===== config.mk =====
export PLATFORM = asap7
export DESIGN_NAME = layer2_seq
export DESIGN_NICKNAME = d
export VERILOG_FILES = /design/src/rtl/layer2_seq.sv
export SDC_FILE = /design/constraint.sdc
export NUM_CORES = 1
export LEC_CHECK = 0
export BUFFER_PORTS_ARGS = -buffer_cell BUFx2_ASAP7_75t_R
export CAP_MARGIN = 25
export CORE_AREA = 1 1 18.9 19.1
export CORNER = TC
export CTS_CLUSTER_DIAMETER = 40
export DETAILED_ROUTE_END_ITERATION = 6
export DIE_AREA = 0 0 19.9 20.1
export GPL_TIMING_DRIVEN = 0
export HOLD_SLACK_MARGIN = 6.0
export PLACE_DENSITY = 0.4
export SYNTH_ARGS = -nofsm -noshare
export SYNTH_HDL_FRONTEND = slang
export SYNTH_SLANG_ARGS = --single-unit

===== constraint.sdc =====
# times in ps, capacitances in fF
create_clock -name clk -period 520 [get_ports clk]
set_input_delay 78 -clock clk [delete_from_list [all_inputs] [get_ports clk]]
set_output_delay 78 -clock clk [all_outputs]
set_load 1 [all_outputs]

===== src/rtl/layer2_seq.sv =====
// rtl/layer2_seq.sv - layer-2 inference sequencer: clear, feed features, drain, argmax, done.
// Optional argmax scan compiled in with `define LAYER2_SEQ_ARGMAX_EN; otherwise class outputs are tied to 0.
module layer2_seq #(
    parameter int NUM_FEAT   = 64,
    parameter int NUM_NEURON = 10,
    parameter int DATA_W     = 16,
    parameter int ACC_W      = 48
) (
    input  logic                         clk,
    input  logic                         rst,
    input  logic                         start,
    output logic                         busy,
    output logic                         done,
    output logic [6:0]                   feat_rd_addr,
    input  logic [DATA_W-1:0]            feat_rd_data,
    output logic                         dp_clr,
    output logic [DATA_W-1:0]            dp_feature,
    output logic [6:0]                   dp_addr,
    input  logic [NUM_NEURON*ACC_W-1:0]  layer_out,
    output logic [3:0]                   class_idx,
    output logic [ACC_W-1:0]             class_score
);

    typedef enum logic [2:0] {
        S_IDLE   = 3'd0,
        S_CLEAR  = 3'd1,
        S_FEED   = 3'd2,
        S_DRAIN  = 3'd3,
`ifdef LAYER2_SEQ_ARGMAX_EN
        S_ARGMAX = 3'd5,
`endif
        S_DONE   = 3'd4
    } state_t;

    localparam logic [6:0] FEAT_LAST = 7'(NUM_FEAT - 1);

    state_t     state_q, state_d;
    logic [6:0] cnt_q, cnt_d;

    always_ff @(posedge clk) begin
        if (rst) begin
            state_q <= S_IDLE;
            cnt_q   <= '0;
        end else begin
            state_q <= state_d;
            cnt_q   <= cnt_d;
        end
    end

`ifdef LAYER2_SEQ_ARGMAX_EN
    localparam logic [6:0] NEUR_LAST = 7'(NUM_NEURON - 1);
`endif

    always_comb begin
        state_d = state_q;
        cnt_d   = cnt_q;
        case (state_q)
            S_IDLE:  if (start) state_d = S_CLEAR;
            S_CLEAR: begin
                state_d = S_FEED;
                cnt_d   = '0;
            end
            S_FEED: begin
                if (cnt_q == FEAT_LAST) begin
                    state_d = S_DRAIN;
                    cnt_d   = '0;
                end else begin
                    cnt_d = cnt_q + 7'd1;
                end
            end
`ifdef LAYER2_SEQ_ARGMAX_EN
            S_DRAIN: begin
                state_d = S_ARGMAX;
                cnt_d   = '0;
            end
            S_ARGMAX: begin
                if (cnt_q == NEUR_LAST) begin
                    state_d = S_DONE;
                    cnt_d   = '0;
                end else begin
                    cnt_d = cnt_q + 7'd1;
                end
            end
`else
            S_DRAIN: state_d = S_DONE;
`endif
            S_DONE:  state_d = S_IDLE;
            default: state_d = S_IDLE;
        endcase
    end

    always_comb begin
        busy         = (state_q != S_IDLE);
        done         = (state_q == S_DONE);
        dp_clr       = rst || (state_q == S_CLEAR);
        feat_rd_addr = '0;
        dp_feature   = '0;
        dp_addr      = '0;
        if (state_q == S_FEED) begin
            dp_addr      = cnt_q;
            dp_feature   = feat_rd_data;
            // Prefetch one ahead to hide the buffer's read latency.
            feat_rd_addr = (cnt_q == FEAT_LAST) ? FEAT_LAST : cnt_q + 7'd1;
        end
    end

`ifdef LAYER2_SEQ_ARGMAX_EN
    logic [3:0]               best_idx_q, class_idx_q, scan_idx;
    logic signed [ACC_W-1:0]  best_score_q, class_score_q, scan_score, cand;
    logic                     take;

    always_comb begin
        cand = '0;
        for (int j = 0; j < NUM_NEURON; j++) begin
            if (cnt_q == 7'(j)) cand = layer_out[j*ACC_W +: ACC_W];
        end
        // Strict compare keeps the lowest index on ties; neuron 0 seeds the scan.
        take       = (cnt_q == 7'd0) || (cand > best_score_q);
        scan_idx   = take ? cnt_q[3:0] : best_idx_q;
        scan_score = take ? cand : best_score_q;
    end

    always_ff @(posedge clk) begin
        if (rst) begin
            best_idx_q    <= '0;
            best_score_q  <= '0;
            class_idx_q   <= '0;
            class_score_q <= '0;
        end else if (state_q == S_ARGMAX) begin
            best_idx_q   <= scan_idx;
            best_score_q <= scan_score;
            if (cnt_q == NEUR_LAST) begin
                class_idx_q   <= scan_idx;
                class_score_q <= scan_score;
            end
        end
    end

    assign class_idx   = class_idx_q;
    assign class_score = class_score_q;
`else
    logic unused_layer_out;
    assign unused_layer_out = ^layer_out;
    assign class_idx        = '0;
    assign class_score      = '0;
`endif

endmodule


; Yosys cells after proc, flatten, opt, wreduce, memory -nomap -nowiden
; Cells that the tools add are included.
[classes]
add_sub_neg = 1
eq_ne = 7
mux = 9
reduce_logical = 5
[ops]
columns = operator, count
row1 = $mux 7, 4
row2 = $mux 16, 1
row3 = $pmux 7 s2, 1
row4 = $pmux 3 s4, 1
row5 = $add 7x1->7 const B, 1
row6 = $eq 7x6->1 const B, 1
row7 = $eq 3x2->1 const B, 2
row8 = $mux 3, 2
row9 = $eq 3x1->1 const B, 1
row10 = $eq 3x3->1 const B, 1
row11 = $logic_not 3->1, 1
row12 = $reduce_bool 3->1, 1
row13 = $ne 2x1->1 const B, 1
row14 = $ne 2x2->1 const B, 1
row15 = $reduce_and 2->1, 1
row16 = $reduce_bool 2->1, 1
row17 = $logic_or 1x1->1, 1
[totals]
regBits = 10
word_cells = 24

; Longest topological paths before layout
; Gate-level depths: netlist (run 1).
[depth]
ltp_word = 3
ltp_mapped = 5

; Least setup slack after synthesis (run 1)
; No wires, ideal clock.
[synth_timing]
path_type = reg-to-output
startpoint = reg cnt_q[0]
endpoint = out feat_rd_addr[4]
t_arrival_ps = 208.7
setup_slack_ps = 233.3
path_stages_with_launch = 6
path_cell_list = DFFHQNx1 > BUFx3 > OR3x1 > OR2x2 > AO21x1 > OA211x2
[synth_via]
elab_chain_cells = 3
word_cells_on_any_way = 4
classes_between = 1 x add/sub / 1 x eq/ne / 2 x mux
[synth_rtl]
columns = element, line
row1 = "start, declared", 38  ; logic [6:0] cnt_q, cnt_d;
row2 = "start signal, assigned", 46  ; cnt_q <= cnt_d;
row3 = $add 7x1->7 or $eq 7x6->1 (tied branches), 103  ; feat_rd_addr = (cnt_q == FEAT_LAST) ? FEAT_LAST : cnt_q + 7'd1;
row4 = $mux 7 *, 103
row5 = $mux 7 *, 99  ; if (state_q == S_FEED) begin
row6 = "end, declared", 14  ; output logic [6:0] feat_rd_addr,
; Every way passes the cells marked *; elsewhere a longest branch is shown, timed or not.

; Worst setup path in the final report (run 1)
[layout_timing]
startpoint = reg state_q[2]
endpoint = out dp_addr[6]
[layout_via]
elab_chain_cells = 2
[layout_rtl]
columns = element, line
row1 = "start, declared", 37  ; state_t state_q, state_d;
row2 = "start signal, assigned", 45  ; state_q <= state_d;
row3 = $eq 3x2->1, 99
row4 = $mux 7, 99
row5 = "end, declared", 18  ; output logic [6:0] dp_addr,
; No other way between the ends.

==> summary.txt, run 1 <==
Run status
  – Status: finished clean

Layout
  – Finished Cell Area: roughly 26 sq um
  – # fillers: 1247
  – Share of layout cells above drive strength 1: 59.4%
  – Post-route insts no fill: 393
  – Inserted Diodes: 0
  – Nets@finish: 762
  – Final core utilization: 8.05%
  – Area delta synth->final: 65.1%

Yosys
  – Yosys cell types: 23
  – Most instantiated cells after synthesis: BUFx2, AND2x2, DFFHQNx1
  – Post-Synthesis Cells: 156
  – Synth Register Bits: 10
  – YS warnings: 1
  – Ranking of synthesized cells by area: BUFx2, DFFHQNx1, AND2x2
  – Mapped Area: approximately 16 sq um
  – Synth Flop Type: DFFHQNx1
  – Register area share after synthesis: a little under a fifth
  – Most common cell in the netlist: BUFx2
  – Post-synth top area share: 27.2%
  – Post-synth ARST share: 0%
  – Avg Cell Area, Syn: 0.0995 sq um
  – Cell taking the most area after synthesis: BUFx2

Power and ir drop
  – LEAKAGE: 24.9 nW
  – PwrDens: 2860 nW/um^2
  – Power Total: 73.4 uW
  – Maximum vdd drop: 0.000795 V

Routing
  – DR iter-0 viols: 43
  – Drt wl/cell: approximately 1.2 um
  – Routed wire length: 489 um
  – Via count: 1346
  – DRC Markers: 0
  – Vias per std cell: 3.42
  – Antenna viol nets, final: 0
  – Drt first pass iters: 2

Global routing
  – Grt ovf: 0
  – GRT Overall Usage: 1.43%
  – Number of global-route vias before repair: about 1300
  – Pin count of the biggest net entering global routing: 11
  – First-pass GRT wire length: 688 um

Worst setup path
  – Largest stage delay on the critical path: 72 ps
  – Slowest CP cell: DFFHQNx1
  – Crit path capture type: output pin
  – CP arrival: 296 ps
  – CP Launch Type: flop
  – CP top delay family: buffers and inverters
  – Worst-path cell chain: NAND2x1 -> NOR2x1 -> BUFx2 -> BUFx2 -> AND2x2 -> BUFx2
  – Worst EP required: 442 ps
  – Critical path class: flop to output pin
  – CP max FO: 10
  – CP dominant cell by count: BUFx2
  – Crit path buffers/inverters: 3

Clock tree
  – CTS sink cnt: 10
  – Root Buffer: BUFx4
  – CTS tree: done
  – Clk buf depth: 2
  – CTS buffer count: 3
  – Post-CTS Hold Buffers: 0
  – Postcts setup bufs: 0
  – CTS resizes: 0
  – H-Tree Depth: 1
  – Clock Latency Late Sink: 47 ps
  – CTS clock-pin slew for the worst setup and hold paths: about 15 ps

STA
  – Final Max Tran Viols: 0
  – Slew @ Worst Pin: 66.5 ps
  – Final hold slack: roughly 47 ps
  – Layout Skew: roughly 1.2 ps
  – Final Cycle Share: between 70% and 80%
  – RSZ-0062 raised after global routing: false
  – Fmax: roughly 2700 MHz
  – Hold Fails Final Rpt: 0
  – Final Critical Period: between 300 and 400 ps
  – Slew margin rel.: 79.2%
  – Setup tns final: 0 ps
  – Setup WS post-layout: 146 ps
  – # setup viols final: 0

Die
  – Std cell rows: between 60 and 70
  – Core ar.: 319 sq um
  – Starting density of the core: under 10%
  – Die Width: 19.9 um
  – Die height: 20.1 um
  – Die Area: 400 sq um
  – Top Ports: 584

Placed design
  – Worst slack at placement: 194 ps
  – GP Congestion: 0.493
  – DP Wirelength: 434 um
  – Placed Area: 25.3 sq um
  – Port Buffers: 51
  – Placed cells: ~400

Job
  – Max_cap viols: 0

Hold path
  – Min-delay worst type: primary input to flop
registers in the layout (all words and copies together) (netlist names):
signal	cells
cnt_q	7
state_q	3
path summary, 6_finish.rpt:
path / startpoint / end / slack (ps) / depth (start not counted)
max: state_q[2] / dp_addr[6] / 146 / 6
min: rst / cnt_q[5] / 47 / 2
max reg2reg: cnt_q[3] / state_q[0] / 278 / 4
min reg2reg: state_q[2] / state_q[1] / 76 / 1
per-layer routing:
layer | up-vias | GRT usage (%) | routed length, um
M7 | - | 0 | 0
M2 | 582 | 2.87 | 177
M1 | 604 | - | -
M5 | 0 | 0.374 | 28
M4 | 45 | 1.56 | 105
M3 | 115 | 2.36 | 177
M6 | 0 | 0 | 0
layout make-up:
| cell class | instances | area [sq um] | area share, % |
|---|---|---|---|
| repair buffers | 51 | 3.72 | 14.5 |
| tie cells | 52 | 2.27 | 8.87 |
| well taps | 132 | 3.85 | 15.0 |
| inverters | 8 | 0.350 | 1.37 |
| clock buffers | 3 | 0.306 | 1.19 |
| flip-flops and latches | 10 | 2.92 | 11.4 |
| plain buffers | 62 | 4.64 | 18.1 |
| multi-input cells | 75 | 7.58 | 29.6 |
placed cells by master, fill, tap and decap left out:
| master | n |
|---|---|
| NOR3x2 | 1 |
| NAND2x1 | 6 |
| OR5x2 | 1 |
| BUFx4 | 3 |
| BUFx2 | 109 |
| OA21x2 | 3 |
| AOI211x1 | 2 |
| AND4x2 | 1 |
| AND2x2 | 22 |
| OA211x2 | 5 |
| XOR2x2 | 3 |
| INVx1 | 8 |
| OR2x2 | 3 |
| BUFx6f | 1 |
| AND3x1 | 6 |
| NOR2x1 | 5 |
| OAI21x1 | 4 |
| OR3x1 | 4 |
| DFFHQNx1 | 10 |
| OR4x1 | 1 |
| BUFx3 | 3 |
| AO21x1 | 7 |
| TIELOx1 | 52 |
| AO32x1 | 1 |
power by group:
| group | internal (mW) | switching [mW] | leakage, nW |
|---|---|---|---|
| combinational | 0.0162 | 0.0142 | 22.4 |
| clock | 0.0104 | 0.00804 | 0.358 |
| sequential | 0.0240 | 0.000564 | 2.20 |
| total | 0.0506 | 0.0228 | 24.9 |
worst register-to-register path, delay by kind of cell, from the launching register on:
| kind | cells | stage delay (ps) |
|---|---|---|
| AND/OR/NAND/NOR | 3 | 136 |
| AO/OA/AOI/OAI | 1 | 23 |
| flip-flops | 1 | 72 |
logic make-up (layout without fill, tap and decap cells):
| family | Yosys count | in the layout | synth area share [%] |
|---|---|---|---|
| AO/OA/AOI/OAI | 22 | 22 | 15.7 |
| flip-flops | 10 | 10 | 18.8 |
| AND/OR/NAND/NOR | 50 | 50 | 30.0 |
| buffers and inverters | 70 | 124 | 32.1 |
| other | 1 | 52 | 0.282 |
| XOR/XNOR | 3 | 3 | 3.10 |
(Power assumes the default switching activity.)
==> run 2: changes to the inputs <==
Settings changed: CORE_AREA 1 1 18.9 19.1 to 1 1 19 19.2, DIE_AREA 0 0 19.9 20.1 to 0 0 20 20.2.
Clock period 520 ps to 350 ps, I/O delays scaled along.
==> run 2 against run 1 <==
Net effect: combinational power increased by 51%; final cell count increased by 0.76%; clock skew increased by 0.11 ps; hold slack got worse by 26 ps; register-to-register slack got worse by 170 ps; global-route usage about the same; design area increased by 1.0%; critical endpoint is now feat_rd_addr[4]; highest routed layer unchanged.
==> summary.txt, run 2 (synthesis gave the netlist of run 1 again) <==
Clock tree
  – H-Tree Depth: 1 (unchanged)
  – Clock Latency Late Sink: 47 ps (about the same)
  – CTS sink cnt: 10 (unchanged)
  – Root Buffer: BUFx4
  – CTS buffer count: 3 (unchanged)
  – CTS tree: done
  – CTS clock-pin slew for the worst setup and hold paths: 15 ps (about the same)
  – Clk buf depth: 2 (unchanged)

Power and ir drop
  – Maximum vdd drop: 0.00146 V (+84%)
  – PwrDens: 4230 nW/um^2 (+48%)
  – LEAKAGE: 25.5 nW (+2.3%)

Die
  – Starting density of the core: 4.79% (-0.087 points)
  – Top Ports: 584 (unchanged)
  – Std cell rows: 67 (+1.5%)
  – Core ar.: 324 sq um (+1.8%)
  – Die Width: 20 um (+0.50%)
  – Die Area: 404 sq um (+1.0%)
  – Die height: 20.2 um (+0.50%)

Placed design
  – Worst slack at placement: 46.5 ps (-147 ps)
  – GP Congestion: 0.492 (-0.20%)
  – Port Buffers: 51 (unchanged)
  – Placed cells: 392 (+0.51%)
  – DP Wirelength: 442 um (+1.8%)

Layout
  – Inserted Diodes: 0 (unchanged)
  – # fillers: 1241 (-0.48%)
  – Post-route insts no fill: 396 (+0.76%)
  – Most frequent cells in the layout: BUFx2, TIELOx1, AND2x2
  – Regs by FF count: cnt_q x7, state_q x3
  – Commonest non-fill, non-tap cell in the layout: BUFx2
  – Area delta synth->final: 66.8%
  – Final core utilization: 7.98% (-0.063 points)
  – Largest register by flop count: cnt_q
  – Max FFs per register: 7 (unchanged)
  – Nets@finish: 763 (+0.13%)
  – Share of layout cells above drive strength 1: 60.3% (+0.92 points)

STA
  – # setup viols final: 0 (unchanged)
  – Hold Fails Final Rpt: 0 (unchanged)
  – Final Critical Period: 340 ps
  – Fmax: just under 3000 MHz
  – Setup tns final: 0 ps (unchanged)
  – Slew margin rel.: 80.6% (+1.4 points)
  – Layout Skew: 1.35 ps (+0.113 ps)
  – Final Cycle Share: 97.1%
  – Setup WS post-layout: 10.1 ps (-136 ps)
  – Final Max Tran Viols: 0 (unchanged)
  – Slew @ Worst Pin: 62.2 ps (-4.34 ps)
  – RSZ-0062 raised after global routing: false

Worst setup path
  – Largest stage delay on the critical path: 48 ps (-23 ps)
  – Slowest CP cell: DFFHQNx1
  – Critical path class: flop to output pin
  – Worst-path cell chain: BUFx3 -> OR3x2 -> OR2x2 -> AO21x1 -> OA211x2 -> BUFx2
  – CP Launch Type: flop
  – Crit path capture type: output pin
  – CP top delay family: simple AND/OR/NAND/NOR gates
  – CP max FO: 10 (unchanged)
  – CP arrival: 287 ps (-9 ps)
  – Cell count of the worst reg-to-reg path: 4 (unchanged)
  – WP depth: 6 (unchanged)
  – Crit path buffers/inverters: 2 (-1)
  – Worst EP required: 298 ps (-145 ps)

Run status
  – Status: finished clean

Routing
  – Antenna viol nets, final: 0 (unchanged)
  – Routed wire length: 495 um (+1.2%)
  – Drt first pass iters: 4 (+2)
  – DRC Markers: 0 (unchanged)
  – Via count: 1427 (+6.0%)
  – DR iter-0 viols: 12 (-72%)
  – Vias per std cell: 3.60 (+5.2%)
  – Drt wl/cell: 1.25 um (+0.46%)

Global routing
  – Pin count of the biggest net entering global routing: 11 (unchanged)
  – Grt ovf: 0 (unchanged)
  – Number of global-route vias before repair: 1312 (+0.61%)
  – GRT Overall Usage: 1.47% (+0.040 points)
  – First-pass GRT wire length: 715 um (+3.9%)

Job
  – Max_cap viols: 0 (unchanged)

Hold path
  – Min-delay worst type: primary input to flop
  – WHS Path Cells: 2 (unchanged)
==> run 2: cell types whose count changed in the layout (fill, tap and decap cells not counted), sizes merged <==
cell,change
BUF,+1
==> run 2: worst reg2reg max path, stage delays in order, from the launching register on <==
cell	delay, ps
DFFHQNx1	72
OR5x2	78
NOR3x2	25
AO21x1	23
AND4x2	34
==> run 2: what timing repair did <==
action	in CTS	in global routing
pin swaps	0	0
setup endpoints to repair	10	21
gates resized for setup	2	3
hold buffers	0	0
gates cloned	0	0
setup buffers	1	0
==> run 2: routing by layer <==
metal	wire [um]	global-route usage (%)
M5	30	0.464
M6	0	0
M3	189	2.34
M4	90	1.59
M2	185	2.98
M7	0	0
==> run 2: through the flow <==
| step | total power, mW | hold WS (ps) | instance area (sq um) |
|---|---|---|---|
| 2_1_floorplan | 0.0717 | 48.2 | 17.8 |
| 3_3_place_gp | 0.0830 | 73.3 | 25.4 |
| 3_5_place_dp | 0.0829 | 72.7 | 25.4 |
| 4_1_cts | 0.110 | 19.8 | 25.8 |
| 5_1_grt | 0.115 | 20.4 | 25.9 |
| 6_report | 0.110 | 20.3 | 25.9 |
==> run 2: cell type report <==
cell class / instances / area (sq um) / area share, %
Tap cell: 134 / 3.91 / 15.1
Buffer: 62 / 4.72 / 18.2
Tie cell: 52 / 2.27 / 8.78
Inverter: 8 / 0.350 / 1.35
Clock buffer: 3 / 0.306 / 1.18
Multi-Input combinational cell: 75 / 7.60 / 29.3
Sequential cell: 10 / 2.93 / 11.3
Timing Repair Buffer: 52 / 3.81 / 14.7
==> run 2: worst paths after layout <==
| kind | start | end | slack [ps] |
|---|---|---|---|
| setup / recovery | cnt_q[0] | feat_rd_addr[4] | 10 |
| hold / removal | rst | cnt_q[5] | 20 |
| setup reg to reg | cnt_q[3] | state_q[0] | 106 |
| hold reg to reg | cnt_q[5] | cnt_q[5] | 77 |
==> run 2: power breakdown <==
group	switching [mW]	internal [mW]	leakage (nW)
clock network	0.0116	0.0154	0.358
registers	0.000773	0.0357	2.26
logic	0.0212	0.0247	22.9
total	0.0336	0.0759	25.5
==> run 3: changes to the inputs <==
Settings changed: CORE_AREA 1 1 19 19.2 to 3 3 16.8 17, DIE_AREA 0 0 20 20.2 to 0 0 19.8 20, PLACE_DENSITY 0.4 to 0.55.
==> run 3 against run 2 <==
Net effect: via count fell by 0.35%; register-to-register slack barely moved; design area fell by 1.6%; critical path depth did not move; flip-flop and latch count did not move; sequential share of layout area rose by 0.19 points; wire length rose by 30%; critical path type unchanged; largest cell class unchanged.
==> summary.txt, run 3 (synthesis gave the netlist of run 1 again) <==
STA
  – Fmax: 2950 MHz (+0.18%)
  – Hold Fails Final Rpt: 0 (unchanged)
  – Slew margin rel.: 79.6% (-0.93 points)
  – Setup WS post-layout: 10.7 ps (+0.594 ps)
  – Slew @ Worst Pin: 65.1 ps (+2.96 ps)
  – Final Max Tran Viols: 0 (unchanged)
  – Final Cycle Share: 96.9% (-0.17 points)
  – Layout Skew: 2.08 ps (+0.728 ps)
  – Final Critical Period: 339 ps (-0.594 ps)
  – Final hold slack: 21.4 ps (+1.15 ps)
  – # setup viols final: 0 (unchanged)

Worst setup path
  – CP arrival: 287 ps (about the same)
  – Worst EP required: 298 ps (about the same)
  – Crit path capture type: output pin
  – Worst setup path start: cnt_q[0]
  – CP max FO: 10 (unchanged)
  – Critical path class: flop to output pin
  – CP Launch Type: flop
  – R2r startpoint: cnt_q[3]

Global routing
  – M2 Resource Use GR: 3.55% (+0.57 points)
  – First-pass GRT wire length: 880 um (+23%)
  – M3 Use GR: 2.30% (-0.037 points)
  – GR Util M4: 3.07% (+1.5 points)
  – Number of global-route vias before repair: 1267 (-3.4%)
  – Busiest grt layer: M2
  – Grt ovf: 0 (unchanged)
  – GRT Overall Usage: 1.89% (+0.41 points)
  – Pin count of the biggest net entering global routing: 11 (unchanged)

Die
  – Die Area: 396 sq um (-2.0%)
  – Starting density of the core: 8.35% (+3.6 points)
  – Die Width: 19.8 um (-1.0%)
  – Core ar.: 186 sq um (-43%)
  – Die height: 20 um (-0.99%)
  – Top Ports: 584 (unchanged)
  – Std cell rows: 50 (-25%)

Routing
  – Via count: 1422 (-0.35%)
  – DR iter-0 viols: 22 (+10)
  – Vias per std cell: 3.85 (+6.9%)
  – Drt first pass iters: 3 (-1)
  – Routed wire length: 643 um (+30%)
  – DRC Markers: 0 (unchanged)
  – Antenna viol nets, final: 0 (unchanged)
  – Drt wl/cell: 1.74 um (+39%)

Clock tree
  – Clk buf depth: 2 (unchanged)
  – CTS sink cnt: 10 (unchanged)
  – CTS buffer count: 3 (unchanged)
  – H-Tree Depth: 1 (unchanged)
  – CTS clock-pin slew for the worst setup and hold paths: 16 ps (about the same)
  – CTS tree: done
  – Clock Latency Late Sink: 48 ps (about the same)
  – Root Buffer: BUFx4
  – Post-CTS Hold Buffers: 0 (unchanged)

Layout
  – Commonest non-fill, non-tap cell in the layout: BUFx2
  – Inserted Diodes: 0 (unchanged)
  – Regs by FF count: cnt_q x7, state_q x3
  – Nets@finish: 769 (+0.79%)
  – # fillers: 804 (-35%)
  – Largest register by flop count: cnt_q
  – Post-route insts no fill: 369 (-6.8%)
  – Most frequent cells in the layout: BUFx2, TIELOx1, AND2x2
  – Final core utilization: 13.7% (+5.7 points)
  – Area delta synth->final: 64.0%
  – Share of layout cells above drive strength 1: 61.3% (+1.0 points)
  – Max FFs per register: 7 (unchanged)

Placed design
  – Worst slack at placement: 51.1 ps (+4.57 ps)
  – Port Buffers: 51 (unchanged)
  – Placed cells: 358 (-8.7%)
  – DP Wirelength: 588 um (+33%)
  – GP Congestion: 0.490 (-0.49%)

Power and ir drop
  – LEAKAGE: 26.5 nW (+3.9%)
  – PwrDens: 4610 nW/um^2 (+8.9%)
  – Maximum vdd drop: 0.00101 V (-30%)

Hold path
  – Min-delay worst type: primary input to flop
  – HP Start: rst

Run status
  – Status: finished clean

Job
  – Max_cap viols: 0 (unchanged)
-- run 3: cell count changes in the layout (fill, tap and decap cells not counted) --
cell and change:
BUFx2 +1, BUFx3 +6, BUFx4f +1, BUFx6f -1
-- run 3: metrics by stage --
stage | setup TNS (ps) | cell area (sq um) | power, mW
after floorplan | 0 | 17.8 | 0.0717
after global placement | 0 | 24.4 | 0.0829
after detailed placement | 0 | 24.4 | 0.0829
after CTS | 0 | 24.9 | 0.115
after global routing | -0.431 | 25.5 | 0.124
final | 0 | 25.5 | 0.117
-- run 3: path summary, 6_finish.rpt --
check | to | cells after the start | slack (ps)
worst max-delay path | feat_rd_addr[4] | 6 | 11
worst min-delay path | cnt_q[5] | 2 | 21
worst max register to register | state_q[0] | 4 | 106
worst min register to register | cnt_q[5] | 2 | 77
-- run 3: where the power goes --
part / switching, mW / leakage (nW) / total, mW / internal (mW)
Combinational: 0.0227 / 23.7 / 0.0479 / 0.0252
Sequential: 0.000514 / 2.26 / 0.0362 / 0.0357
Clock: 0.0126 / 0.495 / 0.0332 / 0.0206
Total: 0.0358 / 26.5 / 0.117 / 0.0815
-- run 3: final cells by class --
cell class / count / area [sq um] / area share, %
tie cells: 52 / 2.27 / 8.93
plain buffers: 62 / 4.65 / 18.3
multi-input cells: 75 / 7.60 / 29.8
well taps: 100 / 2.92 / 11.4
clock buffers: 4 / 0.423 / 1.66
inverters: 8 / 0.350 / 1.37
flip-flops and latches: 10 / 2.93 / 11.5
repair buffers: 58 / 4.33 / 17.0
-- run 3: per-layer routing --
metal,wire length (um),vias up,share of wire (%)
M1,-,618,-
M3,178,116,28
M7,0,-,0
M6,0,0,0
M5,52,0,8.1
M4,190,36,30
M2,222,652,35
-- run 3: timing repair --
| item | in CTS | in global routing |
|---|---|---|
| pin swaps | 0 | 1 |
| cloned | 0 | 0 |
| gates resized for setup | 1 | 2 |
| setup buffers | 1 | 6 |
| endpoints found under the setup margin | 10 | 21 |
-- run 3: worst max-delay path, cell delays in order (launching register included) --
cell      delay [ps]
DFFHQNx1          50
BUFx3             31
OR3x2             45
OR2x2             34
AO21x1            24
OA211x2           31
BUFx2             22
